File: config.mk
export PLATFORM = asap7
export DESIGN_NAME = cache_ctrl_fsm
export DESIGN_NICKNAME = d
export VERILOG_FILES = /design/src/rtl/cache_pkg.sv /design/src/rtl/cache_beat_counter.sv /design/src/rtl/cache_ctrl_fsm.sv
export SDC_FILE = /design/constraint.sdc
export NUM_CORES = 1
export LEC_CHECK = 0
export BUFFER_PORTS_ARGS = -buffer_cell BUFx2_ASAP7_75t_R
export CELL_PAD_IN_SITES_DETAIL_PLACEMENT = 2
export CELL_PAD_IN_SITES_GLOBAL_PLACEMENT = 2
export CORE_ASPECT_RATIO = 0.75
export CORE_MARGIN = 1
export CORE_UTILIZATION = 35
export CORNER = BC
export DETAILED_ROUTE_END_ITERATION = 10
export GPL_TIMING_DRIVEN = 0
export PLACE_DENSITY_LB_ADDON = 0.05
export SYNTH_ARGS = -nofsm -noshare
export SYNTH_HDL_FRONTEND = slang
export SYNTH_HIERARCHICAL = 1
export SYNTH_MINIMUM_KEEP_SIZE = 0
export SYNTH_SLANG_ARGS = --single-unit
File: constraint.sdc
# times in ps, capacitances in fF
create_clock -name clk -period 220 [get_ports clk]
set_input_delay 66 -clock clk [delete_from_list [all_inputs] [get_ports clk]]
set_output_delay 66 -clock clk [all_outputs]
set_load 3 [all_outputs]
File: src/rtl/cache_pkg.sv
// Shared types and helpers for the cache controller: FSM state encoding,
// write-policy constants and the word-index width function.
package cache_pkg;

   typedef enum logic [2:0] {
      S_IDLE   = 3'd0,
      S_LOOKUP = 3'd1,
      S_WBACK  = 3'd2,
      S_FILL   = 3'd3,
      S_WTHRU  = 3'd4,
      S_DONE   = 3'd5
   } state_e;

   localparam bit POLICY_WB = 1'b1;
   localparam bit POLICY_WT = 1'b0;

   // Index width never drops below one bit, even for single-word lines
   function automatic int unsigned idx_w(input int unsigned words);
      return (words <= 1) ? 1 : $clog2(words);
   endfunction

endpackage

File: src/rtl/cache_beat_counter.sv
// Word index counter for line fill / write-back bursts; wraps after the
// last word of a line and flags that last word.
module cache_beat_counter
   import cache_pkg::*;
#(
   parameter  int unsigned WORDS_PER_LINE = 4,
   localparam int unsigned IW             = idx_w(WORDS_PER_LINE)
) (
   input  logic          clk,
   input  logic          rst,
   input  logic          i_inc,
   input  logic          i_clr,
   output logic [IW-1:0] o_idx,
   output logic          o_last
);

   localparam logic [IW-1:0] LAST_IDX = IW'(WORDS_PER_LINE - 1);

   logic [IW-1:0] r_idx;

   always_ff @(posedge clk) begin
      if (!rst) begin
         r_idx <= '0;
      end else if (i_clr) begin
         r_idx <= '0;
      end else if (i_inc) begin
         r_idx <= o_last ? '0 : r_idx + IW'(1);
      end
   end

   assign o_idx  = r_idx;
   assign o_last = (r_idx == LAST_IDX);

endmodule

File: src/rtl/cache_ctrl_fsm.sv
// Cache controller FSM: sequences CPU requests against the tag/data arrays
// and a handshaked next-level memory, with saturating hit/miss statistics.
module cache_ctrl_fsm
   import cache_pkg::*;
#(
   parameter  int unsigned WORDS_PER_LINE = 4,
   parameter  bit          WRITE_BACK     = POLICY_WB,
   parameter  int unsigned CNT_W          = 16,
   localparam int unsigned IW             = idx_w(WORDS_PER_LINE)
) (
   input  logic             clk,
   input  logic             rst,
   input  logic             cpu_req,
   input  logic             cpu_we,
   input  logic             hit,
   input  logic             dirty,
   input  logic             mem_ack,
   output logic             cRead,
   output logic             cWrite,
   output logic             tagWrite,
   output logic             dirtySet,
   output logic             rRead,
   output logic             rWrite,
   output logic             selOut,
   output logic [IW-1:0]    wordIdx,
   output logic             cpu_done,
   output logic             busy,
   output logic [CNT_W-1:0] hitCount,
   output logic [CNT_W-1:0] missCount
);

   state_e           r_state;
   state_e           w_state_nxt;
   logic             w_inc;
   logic             w_clr;
   logic             w_last;
   logic [IW-1:0]    w_idx;
   logic             r_relookup;
   logic [CNT_W-1:0] r_hit_cnt;
   logic [CNT_W-1:0] r_miss_cnt;

   cache_beat_counter #(
      .WORDS_PER_LINE(WORDS_PER_LINE)
   ) u_beat (
      .clk   (clk),
      .rst   (rst),
      .i_inc (w_inc),
      .i_clr (w_clr),
      .o_idx (w_idx),
      .o_last(w_last)
   );

   always_ff @(posedge clk) begin
      if (!rst) r_state <= S_IDLE;
      else      r_state <= w_state_nxt;
   end

   always_comb begin
      w_state_nxt = r_state;
      w_inc       = 1'b0;
      w_clr       = 1'b0;
      unique case (r_state)
         S_IDLE: begin
            w_clr = 1'b1;
            if (cpu_req) w_state_nxt = S_LOOKUP;
         end
         S_LOOKUP: begin
            if (hit) begin
               if (cpu_we && !WRITE_BACK) w_state_nxt = S_WTHRU;
               else                       w_state_nxt = S_DONE;
            end else if (cpu_we && !WRITE_BACK) begin
               w_state_nxt = S_WTHRU;
            end else if (WRITE_BACK && dirty) begin
               w_state_nxt = S_WBACK;
            end else begin
               w_state_nxt = S_FILL;
            end
         end
         S_WBACK: begin
            if (mem_ack) begin
               w_inc = 1'b1;
               if (w_last) w_state_nxt = S_FILL;
            end
         end
         S_FILL: begin
            if (mem_ack) begin
               w_inc = 1'b1;
               if (w_last) w_state_nxt = S_LOOKUP;
            end
         end
         S_WTHRU: begin
            if (mem_ack) w_state_nxt = S_DONE;
         end
         S_DONE:  w_state_nxt = S_IDLE;
         default: w_state_nxt = S_IDLE;
      endcase
   end

   // Tag write must coincide with the last fill beat so the re-lookup hits
   always_comb begin
      cRead    = 1'b0;
      cWrite   = 1'b0;
      tagWrite = 1'b0;
      dirtySet = 1'b0;
      rRead    = 1'b0;
      rWrite   = 1'b0;
      selOut   = 1'b0;
      cpu_done = 1'b0;
      busy     = (r_state != S_IDLE);
      wordIdx  = w_idx;
      unique case (r_state)
         S_LOOKUP: begin
            cRead    = 1'b1;
            selOut   = 1'b1;
            cWrite   = hit && cpu_we;
            dirtySet = hit && cpu_we && WRITE_BACK;
         end
         S_WBACK: begin
            cRead  = 1'b1;
            rWrite = 1'b1;
         end
         S_FILL: begin
            rRead    = 1'b1;
            cWrite   = mem_ack;
            tagWrite = mem_ack && w_last;
         end
         S_WTHRU: rWrite = 1'b1;
         S_DONE: begin
            cpu_done = 1'b1;
            selOut   = 1'b1;
         end
         default: ;
      endcase
   end

   // Marks the lookup that follows a fill so statistics count each request once
   always_ff @(posedge clk) begin
      if (!rst) begin
         r_relookup <= 1'b0;
      end else if (r_state == S_FILL && mem_ack && w_last) begin
         r_relookup <= 1'b1;
      end else if (r_state == S_LOOKUP) begin
         r_relookup <= 1'b0;
      end
   end

   always_ff @(posedge clk) begin
      if (!rst) begin
         r_hit_cnt  <= '0;
         r_miss_cnt <= '0;
      end else if (r_state == S_LOOKUP && !r_relookup) begin
         if (hit) begin
            if (r_hit_cnt != '1) r_hit_cnt <= r_hit_cnt + CNT_W'(1);
         end else begin
            if (r_miss_cnt != '1) r_miss_cnt <= r_miss_cnt + CNT_W'(1);
         end
      end
   end

   assign hitCount  = r_hit_cnt;
   assign missCount = r_miss_cnt;

endmodule

==> Word level (Yosys, flattened, before mapping) <==
Index checks and enable logic that the tools add are counted.
{ "word_totals": {"elab_cells": 64, "in_bits": 7, "register_bits": 38, "out_inout_bits": 43} }
{ "classes": {"bitwise_logic": 2, "n_reduce_logical": 17, "n_mux": 23, "eq_ne": 14, "add_sub_neg": 3} }
{ "op_table": {"columns": ["op", "count"], "rows": [
  ["adder 16 x 1 -> 16 bit (second input constant)", 2],
  ["!= test 16 bit (second input constant)", 2],
  ["two-way mux 3 bit", 7],
  ["one-hot mux 3 bit (5 select lines)", 1],
  ["two-way mux 1 bit", 13],
  ["OR reduction 2 bit", 5],
  ["!= test 2 bit (second input constant)", 4],
  ["== test 3 x 2 -> 1 bit (second input constant)", 2],
  ["== test 3 bit (second input constant)", 2],
  ["AND reduction 3 bit", 2],
  ["AND reduction 6 bit", 1],
  ["logical AND 1 bit", 5],
  ["!= test 2 x 1 -> 1 bit (second input constant)", 2],
  ["== test 3 x 1 -> 1 bit (second input constant)", 1],
  ["zero test 3 bit", 1],
  ["nonzero test 3 bit", 1],
  ["adder 2 x 1 -> 2 bit (second input constant)", 1],
  ["== test 2 bit (second input constant)", 1],
  ["two-way mux 2 bit", 1],
  ["inverter 1 bit", 2],
  ["one-hot mux 1 bit (2 select lines)", 1],
  ["nonzero test 2 bit", 1],
  ["zero test 1 bit", 1]
]} }

==> Logic depth before layout (Yosys ltp) <==
Gate-level depths: netlist of the first run.
{ "depth": {"ltp_word": 4, "mapped_depth": 7} }

==> Cells and area by module <==
Netlist of the first run, hierarchy kept.
{ "by_module_without_submodules": {"columns": ["module", "area_each_um2", "cells_each", "n_inst"], "rows": [
  ["cache_ctrl_fsm", 29.729, 243, 1],
  ["cache_beat_counter", 1.429, 12, 1]
]} }

==> Least setup slack after synthesis of the first run <==
Ideal clock, no wire load.
{ "synth_path": {"kind": "register -> output", "from": "register r_state[0]", "to": "output port cWrite", "slack_ps": 0.9, "arrival_ps": 153.1, "required_ps": 154.0, "n_path_buf": 1, "stages_incl_launch_ff": 7, "path_cell_list": "DFFHQNx1 > BUFx2 > INVx1 > AND2x2 > AND3x1 > AND2x2 > AO21x1"} }
{ "synth_between": {"elab_chain_len": 2, "elab_cells_between_ends": 3, "cone_classes": "2 x eq/ne; 1 x mux"} }
{ "synth_rtl": {"columns": ["element", "line_no", "source"], "rows": [
  ["start, declared", "cache_ctrl_fsm.sv:32", "state_e r_state;"],
  ["start signal, assigned", "cache_ctrl_fsm.sv:55", "else r_state <= w_state_nxt;"],
  ["== test 3 x 2 -> 1 bit or == test 3 x 1 -> 1 bit (tied branches)", "cache_ctrl_fsm.sv:111", "unique case (r_state)"],
  ["one-hot mux 1 bit (2 select lines) *", "cache_ctrl_fsm.sv:111", null],
  ["end, declared", "cache_ctrl_fsm.sv:19", "output logic cWrite,"]
]} }
Every way passes the cells marked *; elsewhere a longest branch is shown, timed or not.

==> Worst setup path in the final report of the first run <==
Same ends and word-level chain as after synthesis.

==> results.txt, run 1 <==
The clock latency of the later-clocked register in the worst-skew pair is 42 ps. The instance count of the mapped netlist came out at 255. The most common cell after layout, fill and taps aside is BUFx2_ASAP7_75t_R.

The final weighted congestion in routability-driven placement is 0.571. The total placed instance area is 36.4 µm². The post-synthesis async set-or-reset flop share is 0. The parity-gate share of the synthesized area counting xor and xnor cells is 0.0791. The die outline width is approximately 13 µm. The slack of the critical path is -23.5 ps. For this run, the leading register cell type out of synthesis is DFFHQNx1_ASAP7_75t_R. The maximum fanout along the worst path is 3.

The post-route cell area came out at slightly below 40 µm². The count of yosys warnings during synthesis is 33. In this run the critical register-to-register path is captured at hitCount[15]. The count of buffer and inverter cells on the critical path is 2.

The area enclosed by the die boundary came out at 131 µm². Setup repair after global routing could not meet its margin everywhere. Dividing the detail-routed wire length by the instance count gives 2.01 µm. After synthesis, the largest family of logic cells by area is simple AND/OR/NAND/NOR gates. The number of antenna repair diodes came out at 0. The count of cell types in the netlist came out at 30. The floorplan has 29 rows. The final-report hold violation count came out at 0. The net count of the mapped netlist is 262. TritonCTS built the clock tree. The minimum hold slack came out at 39.6 ps. In this run the mean area of a mapped cell was 0.122 µm².

The count of clock tree sinks is 38. The worst pin sits at a relative slew slack of 0.848. The via count of the first global-routing pass is 2436. Walking the worst path, the cells encountered are INVx4, AND2x4, AND3x4, AND2x4, AO21x1, BUFx3. In this run the worst hold path is classified as flip-flop to flip-flop. In this run the most critical hold path is launched from missCount[15]. The worst register-to-register path has a setup slack of ~4.3 ps. The die is 10.2 µm tall. Of the synthesized area, sequential elements account for 0.356. For hold timing, the worst endpoint is missCount[15]. Using the TritonRoute via totals, the vias-per-cell ratio works out to 6.61. The number of pins with negative max-slew slack in the final report is 0. The layout-stage area growth over the synthesis result is 24.7%. The global-route wire length before repair came out at around 1200 µm. The arrival time of the worst setup path came out at 178 ps. The total grt overflow came out at 0. In this run the critical register-to-register path is launched from r_state[0]. The final reports fail on setup timing.

IR analysis of the VDD net gives a maximum drop of 5.86 mV. Counting flops and latches in the post-synthesis netlist gives 38. In the layout the commonest cells are 48 x BUFx2_ASAP7_75t_R, 42 x INVx1_ASAP7_75t_R, 37 x DFFHQNx1_ASAP7_75t_R. The simple-gate share of the synthesized area is 0.346. The synthesized-area fraction occupied by adder cells is 0. The worst-case clock buffer depth is 2. The period utilization came out at 1.11.

Entering global routing, the biggest net connects 12 pins. The I/O pin count is 50. The count of buffers added on input and output ports is 49.

The overall routing resource usage came out at 0.0734. After detailed routing, the total wire length is approximately 760 µm. The hold-fix buffer count after cts is 0. For this configuration, the core starts out at a cell density of 0.367. The clock arrives with 2.76 ps of skew. The first detailed-routing pass ran for 3 iterations.

The critical path class is flip-flop to primary output. The fmax came out at 4110 MHz. Across all layers, the routed design uses 2513 vias.

The hold path depth is 1. In this run the cell area of the synthesized design comes to 31.2 µm². The count of final setup violators is 6. The run finished, with violations left.

The type of element capturing the critical path is a primary output. The share of post-route cells with drive strength above 1 is 0.432. The largest individual stage delay along the critical path comes from the cell DFFHQNx1_ASAP7_75t_R. Summed over all failing endpoints, the final setup total negative slack is -79.4 ps.

The final critical delay including setup and external delays came out at 244 ps. The biggest cell delay along the critical path came out at slightly below 50 ps. The synthesized-area fraction occupied by ao, oa, aoi and oai cells came to 0.132.

The power per unit of standard cell area is 19900 nW/µm². The clock transition at the register clock pins on the worst setup and hold paths after CTS came out at around 18 ps. The cell that appears most often on the critical path is AND2x4_ASAP7_75t_R.

The count of max-cap constraint violations is 0. STA classifies the critical path startpoint as a flip-flop. The buffer cell driving the clock tree root is BUFx4_ASAP7_75t_R. The utilization after layout is 0.457. The final net count is 328. The worst endpoint required time is 154 ps. The depth of the CTS H-tree is 2.

For the worst flop-to-flop path, the logic depth is 7. The number of remaining DRC errors came out at 0. The cell class contributing the biggest share of worst-path delay is flip-flops. At the pin with the least slew margin, the transition time is 48.5 ps. The area of the placeable core is 85.0 µm². The number of buffers created by CTS came out at 5.

The remaining antenna violation count is 0. For this design the static power due to leakage is 0.0259 µW. After the first detailed-routing iteration, the DRC count stood at 43. The half-perimeter wire length after detailed placement is 588 µm.
[power by group]
group	total [µW]	switching [µW]	internal, µW
Clock	190	88.1	102
Combinational	289	143	146
Sequential	295	12.0	283
[stage by stage]
step	power, µW	instances	setup WS, ps
3_3_place_gp	535	362	-11.3
3_5_place_dp	536	362	-11.3
5_1_grt	797	380	-28.6
6_report	774	380	-23.5
4_1_cts	770	377	-24.7
2_1_floorplan	482	255	0.914
[registers in the layout (all words and copies together) (netlist names)]
| register | count |
|---|---|
| r_relookup | 1 |
| u_beat/o_idx | 2 |
| r_state | 3 |
| hitCount | 16 |
| missCount | 16 |
[cells by family (layout without fill, tap and decap cells)]
logic type | Yosys count | in the layout
AOI/OAI and AO/OA | 37 | 37
DFF | 38 | 38
buffers and inverters | 54 | 121
xor gates and xnor gates | 15 | 15
and+or+nand+nor | 111 | 111
[final cells by class]
type	count	area (µm²)
Fill cell	594	46.1
Multi-Input combinational cell	163	17.7
Sequential cell	38	11.1
Timing Repair Buffer	60	4.61
Inverter	47	2.19
Tap cell	58	1.69
Clock buffer	8	0.933
Buffer	6	0.598
[Yosys cell counts (2+ instances only)]
| master | count | area (µm²) |
|---|---|---|
| BUFx2_ASAP7_75t_R | 6 | 0.437 |
| OR4x1_ASAP7_75t_R | 15 | 1.53 |
| OA21x2_ASAP7_75t_R | 5 | 0.510 |
| OR2x2_ASAP7_75t_R | 7 | 0.612 |
| AOI21x1_ASAP7_75t_R | 6 | 0.700 |
| INVx2_ASAP7_75t_R | 2 | 0.117 |
| OR3x1_ASAP7_75t_R | 14 | 1.22 |
| XNOR2x1_ASAP7_75t_R | 4 | 0.700 |
| NAND2x1_ASAP7_75t_R | 9 | 0.787 |
| NOR3x1_ASAP7_75t_R | 4 | 0.642 |
| XNOR2x2_ASAP7_75t_R | 10 | 1.60 |
| AND4x1_ASAP7_75t_R | 3 | 0.306 |
| AO21x1_ASAP7_75t_R | 8 | 0.700 |
| OA211x2_ASAP7_75t_R | 9 | 1.05 |
| AND3x1_ASAP7_75t_R | 19 | 1.66 |
| NOR2x1_ASAP7_75t_R | 2 | 0.175 |
| AND5x1_ASAP7_75t_R | 3 | 0.350 |
| INVx1_ASAP7_75t_R | 44 | 1.92 |
| OR5x1_ASAP7_75t_R | 11 | 1.28 |
| OAI21x1_ASAP7_75t_R | 7 | 0.816 |
| DFFHQNx1_ASAP7_75t_R | 38 | 11.1 |
| AND2x2_ASAP7_75t_R | 21 | 1.84 |
[how the worst max path moves through the flow]
stage / cells past startpoint / endpoint / from / slack, ps
after floorplan: 6 / cWrite / r_state[0] / 0.9
after global placement: 7 / cWrite / r_state[0] / -11
after detailed placement: 7 / hitCount[10] / hit / -11
after CTS: 7 / cWrite / r_state[0] / -25
after global routing: 6 / cWrite / r_state[0] / -29
final: 6 / cWrite / r_state[0] / -24
[worst register-to-register path, delay by kind of cell (launching register included)]
family,cells,stage delay [ps]
buffers and inverters,3,57
AO/OA/AOI/OAI,2,28
AND/OR/NAND/NOR,2,72
flip-flops,1,47
[what timing repair did]
action                                  in CTS  in global routing
setup buffers                                7                  6
resized for setup                           17                  3
endpoints found under the setup margin       9                 10
cloned                                       0                  0
pin swaps                                    0                  2
[metal layers]
metal	GRT usage	routed length (µm)	vias to the layer above
M7	0	0	-
M6	0	0	0
M5	0.0153	17	0
M4	0.0269	51	27
M3	0.124	308	100
M2	0.192	384	1383
M1	-	-	1003
No activity file was read; power rests on OpenSTA's default activity.
==> inputs of run 2 (changes only) <==
--- a/config.mk
+++ b/config.mk
@@ -17,6 +17,4 @@
 export PLACE_DENSITY_LB_ADDON = 0.05
 export SYNTH_ARGS = -nofsm -noshare
 export SYNTH_HDL_FRONTEND = slang
-export SYNTH_HIERARCHICAL = 1
-export SYNTH_MINIMUM_KEEP_SIZE = 0
 export SYNTH_SLANG_ARGS = --single-unit
==> results.txt, run 2 <==
The via count of the first global-routing pass is 2288 (was 2436). The worst endpoint required time is 154 ps (about the same). The global-route wire length before repair came out at 1080 µm (was 1210 µm).

The register-to-register setup slack is 6 ps (was 4 ps). The period utilization came out at 1.05 (was 1.11). The setup slack at placement is -11.1 ps (was -11.3 ps). The CTS tree is built (unchanged). The routed wire length on M3 came out at 297 µm (was 308 µm). The cell depth of the worst flop-to-flop path is 6 (was 7). The post-synthesis async set-or-reset flop share is 0 (unchanged).

The final weighted congestion in routability-driven placement is 0.501 (was 0.571). The clock latency of the later-clocked register in the worst-skew pair came to 38 ps (was 42 ps). The type of element launching the critical path was a flip-flop (unchanged). The capture point of the worst reg-to-reg path is missCount[8] (was hitCount[15]). The cell type contributing the most total cell area after synthesis was DFFHQNx1_ASAP7_75t_R (unchanged). The number of I/O port buffers is 49 (unchanged). Main area contributors after synthesis: DFFHQNx1_ASAP7_75t_R 37%, AND3x1_ASAP7_75t_R 6.8%, XNOR2x2_ASAP7_75t_R 6.5% (was DFFHQNx1_ASAP7_75t_R 36%, INVx1_ASAP7_75t_R 6.2%, AND2x2_ASAP7_75t_R 5.9%). The primary flip-flop cell chosen by synthesis mapping is DFFHQNx1_ASAP7_75t_R (unchanged). The most repeated cell in the gate-level netlist after synthesis is INVx1_ASAP7_75t_R (unchanged). The terminating pin of the worst hold path is hitCount[15] (was missCount[15]). The amount of wire on M4 after detailed routing was 43 µm (was 51 µm).

The count of max-cap constraint violations is 0 (unchanged). The pin count of the biggest net entering global routing is 11 (was 12). The proportion of netlist area held by the largest area contributor came out at 0.374 (was 0.356). Violated checks: setup timing (unchanged).

The number of buffers created by CTS came out at 5 (unchanged). The cell class contributing the biggest share of worst-path delay was flip-flops (unchanged). The instance count of the mapped netlist is 234 (was 255). The slew at the pin closest to its max-slew limit came out at 65.9 ps (was 48.5 ps). The critical path class is flip-flop to primary output (unchanged). The type of element capturing the critical path is a primary output (unchanged).

The post-synthesis instance area came out at 29.6 µm² (was 31.2 µm²). The launching point of the worst reg2reg path is missCount[1] (was r_state[0]). The slowest cell on the critical path is DFFHQNx2_ASAP7_75t_R (was DFFHQNx1_ASAP7_75t_R). The share of post-route cells with drive strength above 1 is 0.451 (was 0.432). The area enclosed by the die boundary is 126 µm² (was 131 µm²).

RSZ-0062 raised after global routing: true (unchanged). The final critical delay including setup and external delays is 231 ps (was 244 ps). The hold-fix buffer count after cts came out at 0 (unchanged). The count of clock tree sinks was 38 (unchanged). The net count of the mapped netlist came to 241 (was 262). The total grt overflow is 0 (unchanged).

The depth of the CTS H-tree is 2 (unchanged). The hold path depth came out at 1 (unchanged). The flop and latch count out of synthesis came out at 38 (unchanged). The overall routing resource usage came to 0.0662 (was 0.0734). The most common cell after layout, fill and taps aside is BUFx2_ASAP7_75t_R (unchanged). The count of final setup violators came out at 5 (was 6).

The final net count came to 316 (was 328). Result of the run: finished, violations left (unchanged). The worst-case clock buffer depth is 2 (unchanged). The row count is 29 (unchanged). The count of yosys warnings during synthesis is 1 (was 33). The area of the placeable core is 82.9 µm² (was 85.0 µm²). The initial standard-cell utilization of the core came out at 0.357 (was 0.367). The number of remaining DRC errors is 0 (unchanged). The number of antenna repair diodes is 0 (unchanged). The half-perimeter wire length after detailed placement came out at 503 µm (was 588 µm). The arrival time of the worst setup path was 165 ps (was 178 ps). The register area share after synthesis came out at 0.374 (was 0.356). The classification of the worst-slack hold path is flip-flop to flip-flop (unchanged). The final-report hold violation count is 0 (unchanged).

The non-filler instance count after layout is 366 (was 380). The height of the die came out at 9.96 µm (was 10.2 µm). Cell Chain, Critical Path: BUFx6f, AND3x1, AO21x1, AND3x1, BUFx3 (was INVx4, AND2x4, AND3x4, AND2x4, AO21x1, BUFx3). The headroom to the max-slew limit came to 0.794 (was 0.848). The cell count after placement is 341 (was 362). The cell repeated most along the worst path was AND3x1_ASAP7_75t_R (was AND2x4_ASAP7_75t_R).

Most frequent cells in the layout: 50 x BUFx2_ASAP7_75t_R, 41 x INVx1_ASAP7_75t_R, 35 x DFFHQNx1_ASAP7_75t_R (was 48 x BUFx2_ASAP7_75t_R, 42 x INVx1_ASAP7_75t_R, 37 x DFFHQNx1_ASAP7_75t_R). The clock transition at the register clock pins on the worst setup and hold paths after CTS came to 24 ps (was 18 ps). The total detailed-routing wirelength is 680 µm (was 762 µm). The layout-stage area growth over the synthesis result came out at 28.8% (was 24.7%). The power per unit of standard cell area is 22100 nW/µm² (was 19900 nW/µm²). The buffer cell driving the clock tree root is BUFx2_ASAP7_75t_R (was BUFx4_ASAP7_75t_R).

The die outline width is 12.6 µm (was 12.9 µm). The clock skew after layout is 2.78 ps (was 2.76 ps). The count of cell types in the netlist is 35 (was 30). The slack of the critical path is -10.5 ps (was -23.5 ps). The count of buffer and inverter cells on the critical path is 2 (unchanged). The number of pins with negative max-slew slack in the final report came to 0 (unchanged). The I/O pin count is 50 (unchanged).

The static power due to leakage came out at 0.0264 µW (was 0.0259 µW). The via count of the routed design came out at 2329 (was 2513). Most common library cells after synthesis: 43 x INVx1_ASAP7_75t_R, 38 x DFFHQNx1_ASAP7_75t_R, 23 x AND3x1_ASAP7_75t_R, 14 x AND2x2_ASAP7_75t_R, 12 x XNOR2x2_ASAP7_75t_R (was 44 x INVx1_ASAP7_75t_R, 38 x DFFHQNx1_ASAP7_75t_R, 21 x AND2x2_ASAP7_75t_R, 19 x AND3x1_ASAP7_75t_R, 15 x OR4x1_ASAP7_75t_R). The biggest cell delay along the critical path was 46 ps (was 48 ps). The remaining antenna violation count came out at 0 (unchanged). The wire length on M2 came to 315 µm (was 384 µm). The mean number of vias per cell was 6.36 (was 6.61).

The fmax came out at 4340 MHz (was 4110 MHz). The sum of internal, switching and leakage power is 842 µW (was 774 µW). The final routed wire length divided by cell count is 1.86 µm (was 2.01 µm). The maximum fanout along the worst path is 5 (was 3). The DRC marker count from the first detailed-route iteration is 25 (was 43). The first-pass iteration count of the detailed router came out at 3 (unchanged). The largest voltage drop on the vdd net came out at 3.90 mV (was 5.86 mV). The post-synthesis area per instance is 0.126 µm² (was 0.122 µm²). The origin of the worst min-delay path was hitCount[15] (was missCount[15]). The utilization after layout came out at 0.460 (was 0.457).
[run 2: cell count changes after synthesis, sizes merged, moves of 3 or more]
cell	delta
AND2	-7
AND3	+6
AND4	+3
INV	-3
NAND2	-3
NAND3	+3
NOR2	+4
OA21	+3
OA211	-7
OR2	-6
OR3	-3
OR5	-8
[run 2: layout make-up]
cell class                      count  area (µm²)
Clock buffer                        6       0.481
Fill cell                         577        44.7
Tap cell                           58        1.69
Timing Repair Buffer               68        5.80
Multi-Input combinational cell    144        16.0
Inverter                           44        2.06
Buffer                              8       0.948
Sequential cell                    38        11.1
[run 2: logic make-up after synthesis]
kind of cell	after synthesis	synth area share
AND/OR/NAND/NOR	97	0.334
buffers and inverters	52	0.0906
flip-flops	38	0.374
AO/OA/AOI/OAI	34	0.131
XOR/XNOR	13	0.0704
[run 2: worst max path at each step]
stage                start            to  slack, ps  depth (start not counted)
2_1_floorplan  hitCount[2]  hitCount[13]         14                          5
3_3_place_gp           hit  hitCount[13]        -11                          6
3_5_place_dp           hit  hitCount[13]        -11                          6
4_1_cts         r_state[2]      tagWrite        -13                          4
5_1_grt         r_state[1]        cWrite        -16                          5
6_report        r_state[1]        cWrite        -11                          5
[run 2: routing by layer]
layer / GRT usage / vias to the layer above / part of all wire
M1: - / 942 / -
M2: 0.158 / 1264 / 0.46
M3: 0.121 / 88 / 0.44
M4: 0.0259 / 35 / 0.063
M5: 0.0177 / 0 / 0.034
M6: 0 / 0 / 0
M7: 0 / - / 0
[run 2: report_power, final]
part	leakage [µW]	switching (µW)	internal, µW	total [µW]
Clock	0.000304	83.0	41.8	125
Sequential	0.00639	11.9	285	297
Combinational	0.0197	188	232	421
Total	0.0264	283	559	842
[run 2: metrics by stage]
| step | setup TNS [ps] | hold slack, ps | instance area [µm²] |
|---|---|---|---|
| 2_1_floorplan | 0 | 37.3 | 29.6 |
| 3_5_place_dp | -73.1 | 39.0 | 34.9 |
| 3_3_place_gp | -71.4 | 38.8 | 34.9 |
| 5_1_grt | -50.0 | 40.6 | 38.1 |
| 6_report | -22.2 | 39.2 | 38.1 |
| 4_1_cts | -39.4 | 39.8 | 36.9 |
[run 2: repair_timing]
action                                  in CTS  in global routing
cloned                                       1                  0
resized for setup                           27                 13
pin swaps                                    3                  8
setup buffers                               10                  9
endpoints found under the setup margin       9                 10
==> inputs of run 3 (changes only) <==
--- a/config.mk
+++ b/config.mk
@@ -15,6 +15,7 @@
 export DETAILED_ROUTE_END_ITERATION = 10
 export GPL_TIMING_DRIVEN = 0
 export PLACE_DENSITY_LB_ADDON = 0.05
+export SETUP_SLACK_MARGIN = 15.0
 export SYNTH_ARGS = -nofsm -noshare
 export SYNTH_HDL_FRONTEND = slang
 export SYNTH_SLANG_ARGS = --single-unit
==> results.txt, run 3 (same netlist as run 2, synthesis figures left out) <==
The power per unit of standard cell area came to 20700 nW/µm² (was 22100 nW/µm²). The area enclosed by the die boundary came out at 126 µm² (unchanged). The source of the critical timing path is r_state[1] (unchanged).

The origin of the worst min-delay path is hitCount[15] (unchanged). The layout-stage area growth over the synthesis result came out at 34.4% (was 28.8%). The number of remaining DRC errors came out at 0 (unchanged).

The count of max-cap constraint violations is 0 (unchanged). The initial standard-cell utilization of the core came out at 0.357 (unchanged). The final routed wire length divided by cell count came out at 1.92 µm (was 1.86 µm). The maximum fanout along the worst path is 5 (unchanged). The clock transition at the register clock pins on the worst setup and hold paths after CTS came out at 27 ps (was 24 ps). The register area is 11.1 µm² (about the same). The clock latency of the later-clocked register in the worst-skew pair is 40 ps (was 38 ps). The slew at the pin closest to its max-slew limit is 64.2 ps (was 65.9 ps). The final weighted congestion in routability-driven placement came out at 0.520 (was 0.501). The count of clock tree sinks came out at 38 (unchanged). The setup TNS is -28.1 ps (was -22.2 ps). The register-to-register setup slack was 10 ps (was 6 ps). The non-filler instance count after layout was 385 (was 366). The number of antenna repair diodes is 0 (unchanged). The launching point of the worst reg2reg path is r_state[0] (was missCount[1]). The mean number of vias per cell was 6.39 (was 6.36).

The headroom to the max-slew limit came out at 0.799 (was 0.794). The arrival time of the worst setup path is 165 ps (about the same). The critical path class is flip-flop to primary output (unchanged). Violated checks: setup timing (unchanged). The combined area of the multi-input logic cells came out at 16.1 µm² (was 16.0 µm²). The hold-fix buffer count after cts is 0 (unchanged). RSZ-0062 raised after global routing: true (unchanged). The total detailed-routing wirelength is 740 µm (was 680 µm). The area of the placeable core is 82.9 µm² (unchanged).

The number of pins with negative max-slew slack in the final report came out at 0 (unchanged). The overall routing resource usage is 0.0688 (was 0.0662). The most common cell after layout, fill and taps aside is BUFx2_ASAP7_75t_R (unchanged). The DRC marker count from the first detailed-route iteration came out at 21 (was 25). The height of the die is 9.96 µm (unchanged). The final critical delay including setup and external delays is 231 ps (about the same). The type of element launching the critical path is a flip-flop (unchanged). The I/O pin count came out at 50 (unchanged). The static power due to leakage is 0.0294 µW (was 0.0264 µW). The die outline width came out at 12.6 µm (unchanged). The cell count after placement is 341 (unchanged). The number of I/O port buffers came out at 49 (unchanged). The clock skew after layout came to 3.82 ps (was 2.78 ps). The worst endpoint required time is 154 ps (about the same). The via count of the routed design came out at 2460 (was 2329). The CTS tree is built (unchanged). The first-pass iteration count of the detailed router came out at 2 (was 3).

The slack of the critical path came out at -10.7 ps (was -10.5 ps). The type of element capturing the critical path is a primary output (unchanged). The pin count of the biggest net entering global routing was 12 (was 11). The fmax is 4330 MHz (was 4340 MHz). The largest voltage drop on the vdd net came out at 4.20 mV (was 3.90 mV).

The remaining antenna violation count is 0 (unchanged). The buffer cell driving the clock tree root is BUFx2_ASAP7_75t_R (unchanged). The final-report hold violation count is 0 (unchanged). The total grt overflow is 0 (unchanged). The global-route wire length before repair was 1110 µm (was 1080 µm).

The row count is 29 (unchanged). The half-perimeter wire length after detailed placement was 492 µm (was 503 µm). The classification of the worst-slack hold path is flip-flop to flip-flop (unchanged).

The via count of the first global-routing pass came out at 2351 (was 2288). The fill cell instance count of the final layout is 568 (was 577). The depth of the CTS H-tree is 2 (unchanged). The final net count is 334 (was 316). Result of the run: finished, violations left (unchanged). The share of post-route cells with drive strength above 1 is 0.489 (was 0.451). Most frequent cells in the layout: 49 x BUFx2_ASAP7_75t_R, 40 x INVx1_ASAP7_75t_R, 35 x BUFx3_ASAP7_75t_R (was 50 x BUFx2_ASAP7_75t_R, 41 x INVx1_ASAP7_75t_R, 35 x DFFHQNx1_ASAP7_75t_R).

The period utilization came out at 1.05 (about the same). The worst-case clock buffer depth came out at 2 (unchanged). The count of final setup violators came out at 6 (was 5). The number of buffers created by CTS came out at 5 (unchanged).
## run 3: cell types whose count changed in the layout (fill, tap and decap cells not counted), moves of 2 or more
cell / change
BUFx6f_ASAP7_75t_R: +2
INVx2_ASAP7_75t_R: +2
BUFx4f_ASAP7_75t_R: +2
BUFx3_ASAP7_75t_R: +15
## run 3: path summary, 6_finish.rpt
check,end,cells after the start
worst max register to register,hitCount[6],8
worst min-delay path,hitCount[15],1
worst max-delay path,cWrite,5
worst min register to register,hitCount[15],1
## run 3: power by group
part           internal [µW]  total, µW  switching [µW]
clock network           44.2        133            89.1
registers                285        297            11.3
logic                    209        395             186
## run 3: final cells by class
| cell class | count | share of cell area |
|---|---|---|
| buffer | 8 | 0.0238 |
| clock buffer | 6 | 0.0121 |
| clock inverter | 1 | 0.00183 |
| inverter | 44 | 0.0513 |
| multi-input combinational | 145 | 0.405 |
| sequential | 38 | 0.280 |
| tap | 58 | 0.0425 |
| timing repair buffer | 85 | 0.184 |
## run 3: what timing repair did
item / CTS / global route
endpoints found under the setup margin: 14 / 28
setup buffers: 25 / 10
pin swaps: 15 / 9
resized for setup: 36 / 6
cloned: 1 / 1
## run 3: per-layer routing
layer  share of wire  wire [µm]  track usage
M7                 0          0            0
M6                 0          0            0
M5             0.042         31       0.0254
M4             0.069         51       0.0268
M3              0.45        330        0.127
M2              0.44        326        0.157
## run 3: stage by stage
| stage | cell area, µm² | util | total power (µW) | setup slack [ps] | hold slack (ps) |
|---|---|---|---|---|---|
| 2_1_floorplan | 29.6 | - | 519 | 16.4 | 37.3 |
| 3_3_place_gp | 34.9 | 0.421 | 575 | -11.3 | 39.0 |
| 3_5_place_dp | 34.9 | 0.421 | 576 | -12.0 | 39.3 |
| 4_1_cts | 38.7 | 0.467 | 810 | -10.8 | 40.4 |
| 5_1_grt | 39.8 | 0.480 | 851 | -17.3 | 41.5 |
| 6_report | 39.8 | 0.480 | 825 | -10.7 | 39.8 |
## run 3: worst max-delay path, stage by stage (launching register included)
cell and delay, ps:
DFFHQNx2_ASAP7_75t_R 46, BUFx6f_ASAP7_75t_R 16, AND3x1_ASAP7_75t_R 19, AO21x1_ASAP7_75t_R 12, AND3x1_ASAP7_75t_R 17, BUFx3_ASAP7_75t_R 15
